**src/rtl/aurora_hls_nfc_arbiter_if.sv**
```systemverilog
// Aurora native-flow-control AXI-Stream channel.
//   tvalid  master -> slave   message valid
//   tready  slave  -> master  message accepted
//   tdata   master -> slave   NFC word, big-endian, ffff = XOFF, 0000 = XON
interface aurora_hls_nfc_arbiter_if;
   logic        tvalid;
   logic        tready;
   logic [0:15] tdata;

   modport master (output tvalid, output tdata, input tready);
   modport slave  (input tvalid, input tdata, output tready);
endinterface

```
**src/rtl/aurora_hls_nfc_arbiter.sv**
```systemverilog
// Shares one Aurora NFC port among NUM_SRC pause requesters. Sends XOFF when any
// requester wants a pause and XON only when all have released. Enforces a minimum
// gap between messages and re-sends XOFF periodically while paused.
// Ports:
//   clk, rst_n          clock, synchronous active-low reset
//   src_xoff_req        per-source pause request level
//   m_nfc               NFC stream master (tvalid/tready/tdata)
//   paused              1 after XOFF handshake, 0 after XON handshake
//   pause_owner_mask    sticky OR of requests since the last XON handshake
//   xoff_count          request-caused XOFF handshakes
//   refresh_count       refresh-caused XOFF handshakes
//   xon_count           XON handshakes
//
// state      | meaning
// S_INIT     | one cycle after reset, chooses the first message
// S_RUN      | link running, waiting for a request and gap expiry
// S_SEND_XOFF| presenting ffff until accepted
// S_PAUSED   | link paused, waiting for release or refresh
// S_SEND_XON | presenting 0000 until accepted
module aurora_hls_nfc_arbiter #(
   parameter int NUM_SRC        = 4,
   parameter int MIN_GAP        = 16,
   parameter int REFRESH_CYCLES = 4096
) (
   input  logic                    clk,
   input  logic                    rst_n,
   input  logic [NUM_SRC-1:0]      src_xoff_req,
   aurora_hls_nfc_arbiter_if.master m_nfc,
   output logic                    paused,
   output logic [NUM_SRC-1:0]      pause_owner_mask,
   output logic [31:0]             xoff_count,
   output logic [31:0]             refresh_count,
   output logic [31:0]             xon_count
);

   localparam int GW = (MIN_GAP > 0) ? $clog2(MIN_GAP + 1) : 1;
   localparam int TW = (REFRESH_CYCLES > 1) ? $clog2(REFRESH_CYCLES) : 1;
   localparam logic [GW-1:0] GAP_LOAD = GW'(MIN_GAP);
   localparam logic [TW-1:0] REF_LAST = (REFRESH_CYCLES > 0) ? TW'(REFRESH_CYCLES - 1) : '0;
   localparam logic [0:15]   XOFF_WORD = 16'hffff;
   localparam logic [0:15]   XON_WORD  = 16'h0000;

   typedef enum logic [2:0] {
      S_INIT,
      S_RUN,
      S_SEND_XOFF,
      S_PAUSED,
      S_SEND_XON
   } state_t;

   state_t               state, state_d;
   logic [NUM_SRC-1:0]   req_q;
   logic [GW-1:0]        gap;
   logic [TW-1:0]        timer;
   logic                 is_refresh, is_refresh_d;
   logic                 tvalid_d;
   logic [0:15]          tdata_d;
   logic                 agg;
   logic                 gap_zero;
   logic                 refresh_due;
   logic                 hs;
   logic                 xoff_hs;
   logic                 xon_hs;

   assign agg         = |req_q;
   assign gap_zero    = (gap == '0);
   assign refresh_due = (REFRESH_CYCLES != 0) && (timer >= REF_LAST) && gap_zero && agg;
   assign hs          = m_nfc.tvalid && m_nfc.tready;
   assign xoff_hs     = hs && (state == S_SEND_XOFF);
   assign xon_hs      = hs && (state == S_SEND_XON);

   always_comb begin
      state_d      = state;
      tvalid_d     = m_nfc.tvalid;
      tdata_d      = m_nfc.tdata;
      is_refresh_d = is_refresh;
      case (state)
         S_INIT: begin
            tvalid_d = 1'b1;
            if (agg) begin
               state_d      = S_SEND_XOFF;
               tdata_d      = XOFF_WORD;
               is_refresh_d = 1'b0;
            end else begin
               state_d = S_SEND_XON;
               tdata_d = XON_WORD;
            end
         end
         S_RUN: begin
            if (agg && gap_zero) begin
               state_d      = S_SEND_XOFF;
               tvalid_d     = 1'b1;
               tdata_d      = XOFF_WORD;
               is_refresh_d = 1'b0;
            end
         end
         S_SEND_XOFF: begin
            if (hs) begin
               state_d  = S_PAUSED;
               tvalid_d = 1'b0;
            end
         end
         S_PAUSED: begin
            // release outranks refresh
            if (!agg && gap_zero) begin
               state_d  = S_SEND_XON;
               tvalid_d = 1'b1;
               tdata_d  = XON_WORD;
            end else if (refresh_due) begin
               state_d      = S_SEND_XOFF;
               tvalid_d     = 1'b1;
               tdata_d      = XOFF_WORD;
               is_refresh_d = 1'b1;
            end
         end
         S_SEND_XON: begin
            if (hs) begin
               state_d  = S_RUN;
               tvalid_d = 1'b0;
            end
         end
         default: begin
            state_d  = S_INIT;
            tvalid_d = 1'b0;
         end
      endcase
   end

   always_ff @(posedge clk) begin
      if (!rst_n) begin
         state            <= S_INIT;
         req_q            <= '0;
         m_nfc.tvalid     <= 1'b0;
         m_nfc.tdata      <= '0;
         is_refresh       <= 1'b0;
         gap              <= '0;
         timer            <= '0;
         paused           <= 1'b0;
         pause_owner_mask <= '0;
         xoff_count       <= '0;
         refresh_count    <= '0;
         xon_count        <= '0;
      end else begin
         state        <= state_d;
         req_q        <= src_xoff_req;
         m_nfc.tvalid <= tvalid_d;
         m_nfc.tdata  <= tdata_d;
         is_refresh   <= is_refresh_d;

         if (hs)
            gap <= GAP_LOAD;
         else if (!gap_zero)
            gap <= gap - 1'b1;

         if (xoff_hs)
            timer <= '0;
         else if ((state == S_PAUSED) && (timer != '1))
            timer <= timer + 1'b1;

         if (xoff_hs)
            paused <= 1'b1;
         else if (xon_hs)
            paused <= 1'b0;

         // clear on XON handshake wins over the same-cycle set
         if (xon_hs)
            pause_owner_mask <= '0;
         else
            pause_owner_mask <= pause_owner_mask | req_q;

         if (xoff_hs && !is_refresh)
            xoff_count <= xoff_count + 32'd1;
         if (xoff_hs && is_refresh)
            refresh_count <= refresh_count + 32'd1;
         if (xon_hs)
            xon_count <= xon_count + 32'd1;
      end
   end

endmodule
```
**src/flat_wrapper.sv**
```systemverilog
// flat-port wrapper written by rule: the top's interface ports become plain ports
module aurora_hls_nfc_arbiter_flat 
#(
   parameter int NUM_SRC        = 4,
   parameter int MIN_GAP        = 16,
   parameter int REFRESH_CYCLES = 4096
)
  (clk, rst_n, src_xoff_req, paused, pause_owner_mask, xoff_count, refresh_count, xon_count, m_nfc_tvalid, m_nfc_tdata, m_nfc_tready);
  aurora_hls_nfc_arbiter_if m_nfc_i ();
  input  logic clk;
  input  logic rst_n;
  input  logic [NUM_SRC-1:0] src_xoff_req;
  output logic paused;
  output logic [NUM_SRC-1:0] pause_owner_mask;
  output logic [31:0] xoff_count;
  output logic [31:0] refresh_count;
  output logic [31:0] xon_count;
  output wire logic [$bits(m_nfc_i.tvalid)-1:0] m_nfc_tvalid;
  output wire logic [$bits(m_nfc_i.tdata)-1:0] m_nfc_tdata;
  input wire logic [$bits(m_nfc_i.tready)-1:0] m_nfc_tready;
  assign m_nfc_tvalid = m_nfc_i.tvalid;
  assign m_nfc_tdata = m_nfc_i.tdata;
  assign m_nfc_i.tready = m_nfc_tready;
  aurora_hls_nfc_arbiter #(.NUM_SRC(NUM_SRC), .MIN_GAP(MIN_GAP), .REFRESH_CYCLES(REFRESH_CYCLES)) u_core (.clk(clk), .rst_n(rst_n), .src_xoff_req(src_xoff_req), .m_nfc(m_nfc_i), .paused(paused), .pause_owner_mask(pause_owner_mask), .xoff_count(xoff_count), .refresh_count(refresh_count), .xon_count(xon_count));
endmodule
```
**config.mk**
```make
export PLATFORM = ihp-sg13g2
export DESIGN_NAME = aurora_hls_nfc_arbiter_flat
export DESIGN_NICKNAME = d
export VERILOG_FILES = /design/src/rtl/aurora_hls_nfc_arbiter_if.sv /design/src/rtl/aurora_hls_nfc_arbiter.sv /design/src/flat_wrapper.sv
export SDC_FILE = /design/constraint.sdc
export NUM_CORES = 1
export LEC_CHECK = 0
export ABC_AREA = 0
export BUFFER_PORTS_ARGS = -buffer_cell sg13g2_buf_2
export CAP_MARGIN = 20
export CORE_MARGIN = 25
export CORE_UTILIZATION = 60
export CTS_CLUSTER_DIAMETER = 200
export DETAILED_ROUTE_END_ITERATION = 8
export GPL_TIMING_DRIVEN = 1
export HOLD_SLACK_MARGIN = 0.06
export PLACE_DENSITY_LB_ADDON = 0.1
export SYNTH_ARGS = -nofsm -noshare
export SYNTH_HDL_FRONTEND = slang
export SYNTH_SLANG_ARGS = --single-unit
export TNS_END_PERCENT = 1
```
**constraint.sdc**
```tcl
create_clock -name clk -period 3.5 [get_ports clk]
set_input_delay 0.175 -clock clk [delete_from_list [all_inputs] [get_ports clk]]
set_output_delay 0.175 -clock clk [all_outputs]
set_load 0.1 [all_outputs]
```
==> impl_metrics.csv, run 1 <==
group,metric,value,unit
sta,fin_skew,0.00807,ns
place,gp_congestion,0.541,
logic_synthesis,yosys.area.top_type,"dfrbpq_1",
sta,finalHoldViolations,0,
run_status,violations,"max-fanout violations",
floorplan,core,19900,um^2
layout,syn_to_final_growth,27.8,%
floorplan,dieWidth,193,um
logic_synthesis,synth-simple-area-share,0.277,
sta,slew_viol_final,0,
logic_synthesis,syn-instance-count,724,
cts,cts-buffers-inserted,49,
cts,clk_path_buf_depth,3,
logic_synthesis,ys.flop_type,"dfrbpq_1",
power_and_ir_drop,power,4710,uW
route,drt_pass1_iterations,5,
route,drtIter0Drc,384,
cts,cts_setup_buffers,0,
sta,slew_headroom,0.790,
route,ant_nets,0,
cts,clk_root_buffer_cell,"buf_8",
cts,cts.clk_slew.worst_paths,0.03,ns
critical_path,critPathKind,"reg -> reg",
sta,rsz0062_at_grt,"no",
logic_synthesis,synthXorXnorAreaFrac,0.0854,
sta,max_freq,0.565,GHz
critical_path,cp-start-kind,"flop",
critical_path,cp.required,3.73,ns
place,pre_cts_ws,1.78,ns
place,dpl_cell_area,14100,um^2
global_routing,antenna_found_initial,0,
place,port_buffers,124,
sta,timing.final.ws_setup,1.73,ns
route,viasPerCell,5.81,
layout,drive_gt1_frac,0.185,
logic_synthesis,synth_mux_area_frac,0.0163,
logic_synthesis,netlist_area,12200,um^2
sta,post-route-period-util,0.506,
power_and_ir_drop,p_per_area,301,nW/um^2
route,drc_errors,0,
sta,setup_viol,0,
cts,cts_resized,0,
power_and_ir_drop,ir_worst_vdd,0.00451,V
cts,clk_latency,0.37,ns
logic_synthesis,yosys-top-cells-area,"dfrbpq_1, nor2_1, xor2_1, nand4_1, nand3_1",
layout,utilization,0.787,
place,hpwl,18.8,mm
cts,hold_buffers,5,
layout,final_cell_mix,"dfrbpq_1, tiehi, buf_2, nor2_1",
floorplan,rows,37,
critical_path,crit_arrival,2.00,ns
logic_synthesis,yosysTopAreaCellShare,0.512,
logic_synthesis,netlist-cell-type-count,35,
global_routing,grt_pass1_wl,39.8,mm
layout,fillers,776,
floorplan,boundaryPins,125,
power_and_ir_drop,power.leakage,0.377,uW
worst_hold_path,hold_path.class,"in -> reg",
floorplan,die_h,193,um
cts,tritoncts,"done",
logic_synthesis,synth_compound_area_frac,0.0562,
global_routing,grt_max_degree,17,
global_routing,overflow,0,
sta,fin_crit,1.77,ns
logic_synthesis,seq_area_frac_synth,0.512,
run_status,status,"complete, but fails checks",
cts,cts_max_level,5,
logic_synthesis,avgSynthCellArea,16.9,um^2
route,wl_per_cell,25.1,um
logic_synthesis,ys_warn_count,1,
floorplan,start_util,0.616,
logic_synthesis,synth_comb_area_leader,"simple AND/OR/NAND/NOR gates",
critical_path,path_max_fanout,8,
layout,post-route-cell-area,15600,um^2
sta,fin_setup_tns,0,ns
sta,worst_pin_slew,0.526,ns
global_routing,grt_usage,0.0928,
global_routing,first_global_vias,5942,
layout,final_nets,1021,
sta,drv_fanout,1,
route,vias,5883,
cts,clock-sinks,128,
floorplan,tap_cells,0,
logic_synthesis,ys_ff_latch,128,
layout,n_antenna_cell,0,
critical_path,end_kind,"flop",
job,maxCapViolCount,0,
floorplan,dieArea,37200,um^2
route,routed_wl,25.4,mm
## area by class of cell
type	count	area [um^2]	area share
Clock buffer	49	1500	0.0962
Inverter	24	131	0.00835
Tie cell	128	929	0.0594
Multi-Input combinational cell	515	5320	0.340
Timing Repair Buffer	168	1490	0.0952
Sequential cell	128	6270	0.401
## path summary, 6_finish.rpt
| path | startpoint | to | slack [ns] | depth (start not counted) |
|---|---|---|---|---|
| worst max-delay path | u_core.state[2]$_SDFFE_PN0P_ | u_core.refresh_count[23]$_SDFFE_PN0P_ | 1.73 | 7 |
| worst min-delay path | m_nfc_tready | u_core.gap[3]$_SDFFE_PP0N_ | 0.14 | 4 |
| worst max register to register | u_core.state[2]$_SDFFE_PN0P_ | u_core.refresh_count[23]$_SDFFE_PN0P_ | 1.73 | 7 |
| worst min register to register | u_core.gap[0]$_SDFFE_PP0N_ | u_core.gap[0]$_SDFFE_PP0N_ | 0.30 | 1 |
## per-layer routing
metal / vias to the layer above / global-route usage / routed length (um)
Metal1: 3020 / - / -
Metal2: 2689 / 0.246 / 14100
Metal3: 170 / 0.137 / 10500
Metal4: 4 / 0.000970 / 827
Metal5: - / 0 / 3
## synth_stat cells, types with 2 or more instances
library cell  number
and3_1             6
and2_1            22
a21oi_2            4
nor2b_1            5
nand3_1           42
inv_1             24
or4_1              5
nor4_1            12
mux2_1            11
o21ai_1           33
nor3_2             2
buf_8              3
a221oi_1           2
or2_1              2
nand3b_1           6
xor2_1            46
or3_1             21
buf_1             45
dfrbpq_1         128
xnor2_1           26
nand4_1           36
a21oi_1           32
buf_2              6
nor3_1            18
nand2b_1           6
nand2_1           46
and4_1            13
nor4_2             6
nor2_1           110
## flip-flops by register name (all words and copies together) (netlist names)
register and count:
u_core.refresh_count 32, u_core.xoff_count 32, u_core.xon_count 32, u_core.timer 12, u_core.gap 5, u_core.pause_owner_mask 4
u_core.req_q 4, u_core.state 3, u_core.is_refresh 1, u_core.m_nfc.tdata 1, u_core.m_nfc.tvalid 1, u_core.paused 1
## metrics by stage
stage	std cells	hold WS [ns]
finish	1012	0.140
global route	1012	0.129
CTS	1012	0.119
detailed placement	958	0.291
global placement	958	0.281
floorplan	851	0.266
## power by group
group / internal [uW] / switching, uW / total [uW]
sequential: 2060 / 34.4 / 2090
combinational: 147 / 576 / 724
clock: 1350 / 544 / 1900
## kinds of logic after synthesis
group / Yosys count
flip-flops: 128
multiplexers: 11
AND/OR/NAND/NOR: 360
other: 1
AO/OA/AOI/OAI: 72
XOR/XNOR: 72
buffers and inverters: 80
## worst max-delay path: stages, from the launching register on
cell and delay, ns:
dfrbpq_1 0.22, nand3b_1 0.16, buf_1 0.20, nor4_2 0.30, nand4_1 0.34, buf_1 0.20
or3_1 0.15, a21oi_1 0.08
No activity file was read; power rests on OpenSTA's default activity.
==> inputs of run 2 (changes only) <==
--- a/config.mk
+++ b/config.mk
@@ -5,11 +5,11 @@
 export SDC_FILE = /design/constraint.sdc
 export NUM_CORES = 1
 export LEC_CHECK = 0
-export ABC_AREA = 0
+export ABC_AREA = 1
 export BUFFER_PORTS_ARGS = -buffer_cell sg13g2_buf_2
 export CAP_MARGIN = 20
 export CORE_MARGIN = 25
-export CORE_UTILIZATION = 60
+export CORE_UTILIZATION = 50
 export CTS_CLUSTER_DIAMETER = 200
 export DETAILED_ROUTE_END_ITERATION = 8
 export GPL_TIMING_DRIVEN = 1
==> constraint.sdc (replaced) <==
create_clock -name clk -period 1.6 [get_ports clk]
set_input_delay 0.08 -clock clk [delete_from_list [all_inputs] [get_ports clk]]
set_output_delay 0.08 -clock clk [all_outputs]
set_load 0.1 [all_outputs]
==> impl_metrics.csv, run 2 <==
group,metric,value,unit
sta,worst_pin_slew,0.401,ns
sta,rsz0062_at_grt,"yes",
critical_path,crit_chain,"buf_8 -> nor3_2 -> nand2_2 -> nor2_2 -> nand3_1 -> nor2b_2 -> nand2_2 -> nor2b_2 -> nand2_2 -> nor2b_2 -> nand4_1 -> nor2b_2 -> nand2_2 -> nor2_2 -> nand3_1 -> nor3_2 -> buf_8 -> nand3_1 -> buf_1 -> nand2_1 -> a21oi_1",
critical_path,r2r-end,"u_core.refresh_count[27]$_SDFFE_PN0P_",
floorplan,rows,39,
sta,fin_crit,2.06,ns
critical_path,crit_buf_inv,3,
global_routing,grt_pass1_wl,36.6,mm
floorplan,start_util,0.513,
logic_synthesis,syn-instance-count,759,
layout,utilization,0.741,
power_and_ir_drop,ir_worst_vdd,0.00782,V
cts,cts.clk_slew.worst_paths,0.02,ns
layout,post-route-cell-area,16400,um^2
sta,drv_fanout,1,
layout,final_nets,1213,
critical_path,path_depth,21,
cts,clk_root_buffer_cell,"buf_8",
route,viasPerCell,4.84,
global_routing,grt_usage,0.0785,
sta,timing.final.ws_setup,-0.465,ns
critical_path,critical-path-slowest-cell,"dfrbpq_2",
layout,top_regs,"u_core.refresh_count x32, u_core.xoff_count x32, u_core.xon_count x32",
cts,cts-buffers-inserted,49,
sta,finalHoldViolations,0,
logic_synthesis,netlist_area,11300,um^2
sta,post-route-period-util,1.29,
logic_synthesis,avgSynthCellArea,14.9,um^2
cts,clk_path_buf_depth,3,
layout,final-instance-count-excl-fill,1209,
critical_path,r2r_cells,21,
layout,drive_gt1_frac,0.222,
logic_synthesis,yosys-top-cells-area,"dfrbpq_1, nor2_1, nor3_1, nand2_1, inv_1",
route,drc_errors,0,
sta,setup_viol,41,
run_status,status,"complete, but fails checks",
logic_synthesis,ys_warn_count,1,
global_routing,antenna_found_initial,0,
cts,clock-sinks,128,
power_and_ir_drop,p_per_area,625,nW/um^2
critical_path,path_max_fanout,6,
critical_path,worst_path_largest_cell_delay,0.20,ns
route,routed_wl,23.1,mm
cts,cts_max_level,5,
critical_path,cp-endpoint,"u_core.refresh_count[27]$_SDFFE_PN0P_",
logic_synthesis,ys.flop_type,"dfrbpq_1",
layout,syn_to_final_growth,44.3,%
logic_synthesis,seq_area_frac_synth,0.553,
place,pre_cts_ws,-0.431,ns
floorplan,die_h,201,um
global_routing,overflow,0,
route,ant_nets,0,
layout,n_antenna_cell,0,
place,gp_congestion,0.589,
logic_synthesis,ys_ff_latch,128,
cts,clk_latency,0.37,ns
critical_path,critPathKind,"reg -> reg",
global_routing,first_global_vias,5971,
critical_path,startpoint,"u_core.state[0]$_SDFFE_PN0P_",
sta,slew_headroom,0.840,
critical_path,end_kind,"flop",
route,drtIter0Drc,324,
power_and_ir_drop,power.leakage,0.465,uW
critical_path,cp.required,1.84,ns
floorplan,dieWidth,201,um
layout,final_cell_mix,"buf_1, buf_2, nor2_1, tiehi, dfrbpq_1",
run_status,violations,"max-fanout violations, negative setup slack",
worst_hold_path,hold_path.class,"in -> reg",
floorplan,core,22100,um^2
logic_synthesis,netlist-cell-type-count,27,
worst_hold_path,hold_depth,8,
place,place_inst,1135,
floorplan,boundaryPins,125,
route,drt_pass1_iterations,4,
route,wl_per_cell,19.1,um
place,hpwl,17.9,mm
sta,max_freq,0.484,GHz
floorplan,dieArea,40200,um^2
logic_synthesis,yosysTopAreaCellShare,0.553,
cts,tritoncts,"done",
critical_path,crit_arrival,2.30,ns
logic_synthesis,ys_top_cells_by_count,"nor2_1, dfrbpq_1, nor3_1",
floorplan,tap_cells,0,
critical_path,r2r-start,"u_core.state[0]$_SDFFE_PN0P_",
place,port_buffers,124,
place,dpl_cell_area,14300,um^2
logic_synthesis,yosys.area.top_type,"dfrbpq_1",
critical_path,r2r_slack,-0.46,ns
route,vias,5847,
layout,mostFrequentLayoutCell,"buf_1",
job,maxCapViolCount,0,
global_routing,grt_max_degree,17,
critical_path,cp-start-kind,"flop",
logic_synthesis,yosysMostFrequentCell,"nor2_1",
sta,slew_viol_final,0,
sta,fin_skew,0.0100,ns
critical_path,cp_top_family,"simple AND/OR/NAND/NOR gates",
## run 2: cell types whose count changed after synthesis, moves of 21 or more
cell,previous run,this run
nor2_1,110,139
o21ai_1,33,7
nor2b_1,5,26
nand2_1,46,90
xnor2_1,26,2
xor2_1,46,1
or3_1,21,0
nand3_1,42,19
nor3_1,18,110
inv_1,24,109
## run 2: final cells by class
type | instances | area, um^2
timing repair buffer | 298 | 2550
multi-input combinational | 491 | 4430
inverter | 110 | 613
fill | 1022 | 5720
clock buffer | 54 | 1540
tie | 128 | 929
sequential | 128 | 6300
## run 2: through the flow
stage / hold WS [ns] / power [uW] / setup TNS [ns]
3_3_place_gp: 0.233 / 5980 / -10.03
3_5_place_dp: 0.233 / 6000 / -12.01
6_report: 0.164 / 10200 / -9.23
4_1_cts: 0.162 / 10300 / -9.94
2_1_floorplan: 0.163 / 5730 / -21.33
5_1_grt: 0.190 / 10500 / -19.12
## run 2: cells by family (layout without fill, tap and decap cells)
group,after synthesis,after routing,share of synthesized area
AOI/OAI and AO/OA,38,38,0.0314
xor gates and xnor gates,3,3,0.00384
buffers and inverters,139,462,0.0730
DFF,128,128,0.553
other,1,128,0.000641
and+or+nand+nor,450,450,0.338
## run 2: worst reg2reg max path: cells and delay by family, from the launching register on
kind | cells | stage delay (ns)
compound gates | 1 | 0.04
buf+inv | 3 | 0.29
flops | 1 | 0.20
simple gates | 17 | 1.40
## run 2: repair_timing
action | in CTS | in global routing
endpoints found under the setup margin | 59 | 76
gates resized for setup | 24 | 37
setup buffers | 8 | 2
pin swaps | 3 | 6
hold buffers | 10 | 0
hold endpoints to repair | 7 | 0
## run 2: layer usage
| layer | wire length (um) | track usage | vias to the layer above |
|---|---|---|---|
| Metal1 | - | - | 3319 |
| Metal2 | 12300 | 0.193 | 2449 |
| Metal3 | 10300 | 0.127 | 79 |
| Metal4 | 492 | 0 | 0 |
| Metal5 | 0 | 0 | - |
## run 2: worst min-delay path by stage
stage	from	endpoint	slack, ns
3_3_place_gp	src_xoff_req[2]	u_core.req_q[2]$_SDFF_PN0_	0.23
5_1_grt	m_nfc_tready	u_core.xoff_count[5]$_SDFFE_PN0P_	0.19
4_1_cts	m_nfc_tready	u_core.xoff_count[5]$_SDFFE_PN0P_	0.16
6_report	m_nfc_tready	u_core.xoff_count[5]$_SDFFE_PN0P_	0.16
3_5_place_dp	src_xoff_req[2]	u_core.req_q[2]$_SDFF_PN0_	0.23
2_1_floorplan	src_xoff_req[0]	u_core.req_q[0]$_SDFF_PN0_	0.16
## run 2: where the power goes
group,internal [uW],total [uW],switching (uW)
clock network,2990,4170,1180
registers,4510,4560,53.8
logic,345,1480,1130
total,7850,10200,2370
==> inputs of run 3 (changes only) <==
--- a/config.mk
+++ b/config.mk
@@ -9,12 +9,12 @@
 export BUFFER_PORTS_ARGS = -buffer_cell sg13g2_buf_2
 export CAP_MARGIN = 20
 export CORE_MARGIN = 25
-export CORE_UTILIZATION = 50
+export CORE_UTILIZATION = 40
 export CTS_CLUSTER_DIAMETER = 200
 export DETAILED_ROUTE_END_ITERATION = 8
 export GPL_TIMING_DRIVEN = 1
 export HOLD_SLACK_MARGIN = 0.06
-export PLACE_DENSITY_LB_ADDON = 0.1
+export PLACE_DENSITY = 0.73
 export SYNTH_ARGS = -nofsm -noshare
 export SYNTH_HDL_FRONTEND = slang
 export SYNTH_SLANG_ARGS = --single-unit
==> impl_metrics.csv, run 3 (synthesis results as in run 2) <==
group,metric,value,unit
run_status,status,"complete, but fails checks",
run_status,violations,"max-fanout violations, negative setup slack",
floorplan,start_util,0.407,
cts,cts-buffers-inserted,49,
sta,worst_pin_slew,0.358,ns
critical_path,r2r-start,"u_core.state[1]$_SDFFE_PN0P_",
critical_path,cp.required,1.84,ns
place,pre_cts_ws,-0.461,ns
place,hpwl,18.9,mm
layout,top_regs,"u_core.refresh_count x32, u_core.xoff_count x32, u_core.xon_count x32",
sta,slew_headroom,0.857,
power_and_ir_drop,power.leakage,0.789,uW
global_routing,grt_usage,0.0689,
floorplan,rows,44,
route,drtIter0Drc,271,
worst_hold_path,hold_depth,7,
critical_path,critical-path-slowest-cell,"dfrbpq_2",
sta,max_freq,0.482,GHz
worst_hold_path,min_from,"m_nfc_tready",
cts,clock-sinks,128,
cts,clk_latency,0.36,ns
cts,cts.clk_slew.worst_paths,0.02,ns
cts,tritoncts,"done",
layout,n_antenna_cell,0,
sta,fin_skew,0.00447,ns
route,drc_errors,0,
route,viasPerCell,4.94,
place,gp_congestion,0.579,
global_routing,grt_pass1_wl,38.4,mm
floorplan,die_h,218,um
critical_path,end_kind,"flop",
job,maxCapViolCount,0,
layout,mostFrequentLayoutCell,"buf_1",
worst_hold_path,holdPathEnd,"u_core.gap[0]$_SDFFE_PP0N_",
sta,drv_fanout,1,
sta,post-route-period-util,1.30,
power_and_ir_drop,power,10200,uW
worst_hold_path,hold_path.class,"in -> reg",
sta,setup_viol,52,
floorplan,boundaryPins,125,
global_routing,grt_max_degree,17,
sta,finalHoldViolations,0,
critical_path,r2r_slack,-0.48,ns
place,port_buffers,124,
floorplan,dieArea,47700,um^2
floorplan,tap_cells,0,
sta,fin_crit,2.08,ns
power_and_ir_drop,p_per_area,615,nW/um^2
cts,cts_max_level,5,
critical_path,r2r_cells,26,
cts,clk_path_buf_depth,3,
global_routing,first_global_vias,6203,
route,ant_nets,0,
route,routed_wl,24.8,mm
global_routing,antenna_found_initial,0,
sta,rsz0062_at_grt,"yes",
floorplan,core,27900,um^2
critical_path,cp-start-kind,"flop",
critical_path,worst_path_largest_cell_delay,0.19,ns
route,vias,6080,
sta,timing.final.ws_setup,-0.476,ns
route,wl_per_cell,20.1,um
cts,clk_root_buffer_cell,"buf_8",
layout,syn_to_final_growth,46.5,%
power_and_ir_drop,ir_worst_vdd,0.00941,V
sta,slew_viol_final,0,
layout,drive_gt1_frac,0.249,
critical_path,path_max_fanout,3,
layout,final_cell_mix,"buf_1, buf_2, tiehi, nor2_1, dfrbpq_1",
floorplan,dieWidth,218,um
critical_path,r2r-end,"u_core.refresh_count[5]$_SDFFE_PN0P_",
layout,final_nets,1235,
critical_path,cpMostUsedCell,"buf_1",
critical_path,crit_arrival,2.31,ns
global_routing,overflow,0,
route,drt_pass1_iterations,4,
critical_path,critPathKind,"reg -> reg",
[run 3: changes by cell type in the layout (fill, tap and decap cells not counted), moves of 4 or more]
cell	delta
nor2_2	+7
nor2_1	-7
inv_2	+7
nor3_2	+8
nand2_2	+11
inv_1	-7
dlygate4sd3_1	-4
nand2_1	-11
buf_2	+9
nor3_1	-8
buf_1	+20
[run 3: cell type report]
cell class              instances  area, um^2
fillers                      1560       11300
tie cells                     128         929
flip-flops and latches        128        6290
multi-input cells             491        4580
repair buffers                320        2640
inverters                     110         626
clock buffers                  53        1530
[run 3: metal layers]
| metal | track usage | wire length, um | up-vias |
|---|---|---|---|
| Metal1 | - | - | 3362 |
| Metal2 | 0.170 | 13700 | 2636 |
| Metal3 | 0.111 | 10600 | 82 |
| Metal4 | 0.00138 | 484 | 0 |
| Metal5 | 0 | 0 | - |
[run 3: repair_timing]
item                                    4_1_cts  5_1_grt
endpoints found under the setup margin       65       79
gates resized for setup                      40       61
endpoints found under the hold margin        12        0
pin swaps                                     4       12
hold buffers                                  6        0
setup buffers                                21        4
[run 3: worst max-delay path by stage]
stage,depth (start not counted),end,startpoint
finish,26,u_core.refresh_count[5]$_SDFFE_PN0P_,u_core.state[1]$_SDFFE_PN0P_
global route,20,u_core.refresh_count[28]$_SDFFE_PN0P_,u_core.state[1]$_SDFFE_PN0P_
floorplan,20,u_core.refresh_count[28]$_SDFFE_PN0P_,u_core.m_nfc.tvalid$_SDFFE_PN0P_
global placement,20,u_core.refresh_count[26]$_SDFFE_PN0P_,u_core.state[1]$_SDFFE_PN0P_
detailed placement,19,u_core.refresh_count[27]$_SDFFE_PN0P_,u_core.state[1]$_SDFFE_PN0P_
CTS,21,u_core.refresh_count[24]$_SDFFE_PN0P_,u_core.state[1]$_SDFFE_PN0P_
[run 3: where the power goes]
part | total, uW | internal, uW | switching, uW
Sequential | 4560 | 4510 | 52.8
Combinational | 1480 | 334 | 1150
Clock | 4160 | 2980 | 1180
Total | 10200 | 7830 | 2380
[run 3: critical path: cells and delay by family, from the launching register on]
family                 cells  cell delay (ns)
buffers and inverters     20             1.26
flip-flops                 1             0.19
AND/OR/NAND/NOR            6             0.51
[run 3: metrics by stage]
step / cells / instance area [um^2] / setup TNS (ns) / utilization / hold slack (ns)
after CTS: 1227 / 16300 / -10.56 / 0.586 / 0.131
after global placement: 1147 / 14400 / -10.01 / 0.516 / 0.232
final: 1230 / 16600 / -11.33 / 0.596 / 0.176
after detailed placement: 1147 / 14400 / -13.65 / 0.516 / 0.229
after global routing: 1230 / 16600 / -23.07 / 0.596 / 0.184
after floorplan: 886 / 12300 / -21.33 / - / 0.163
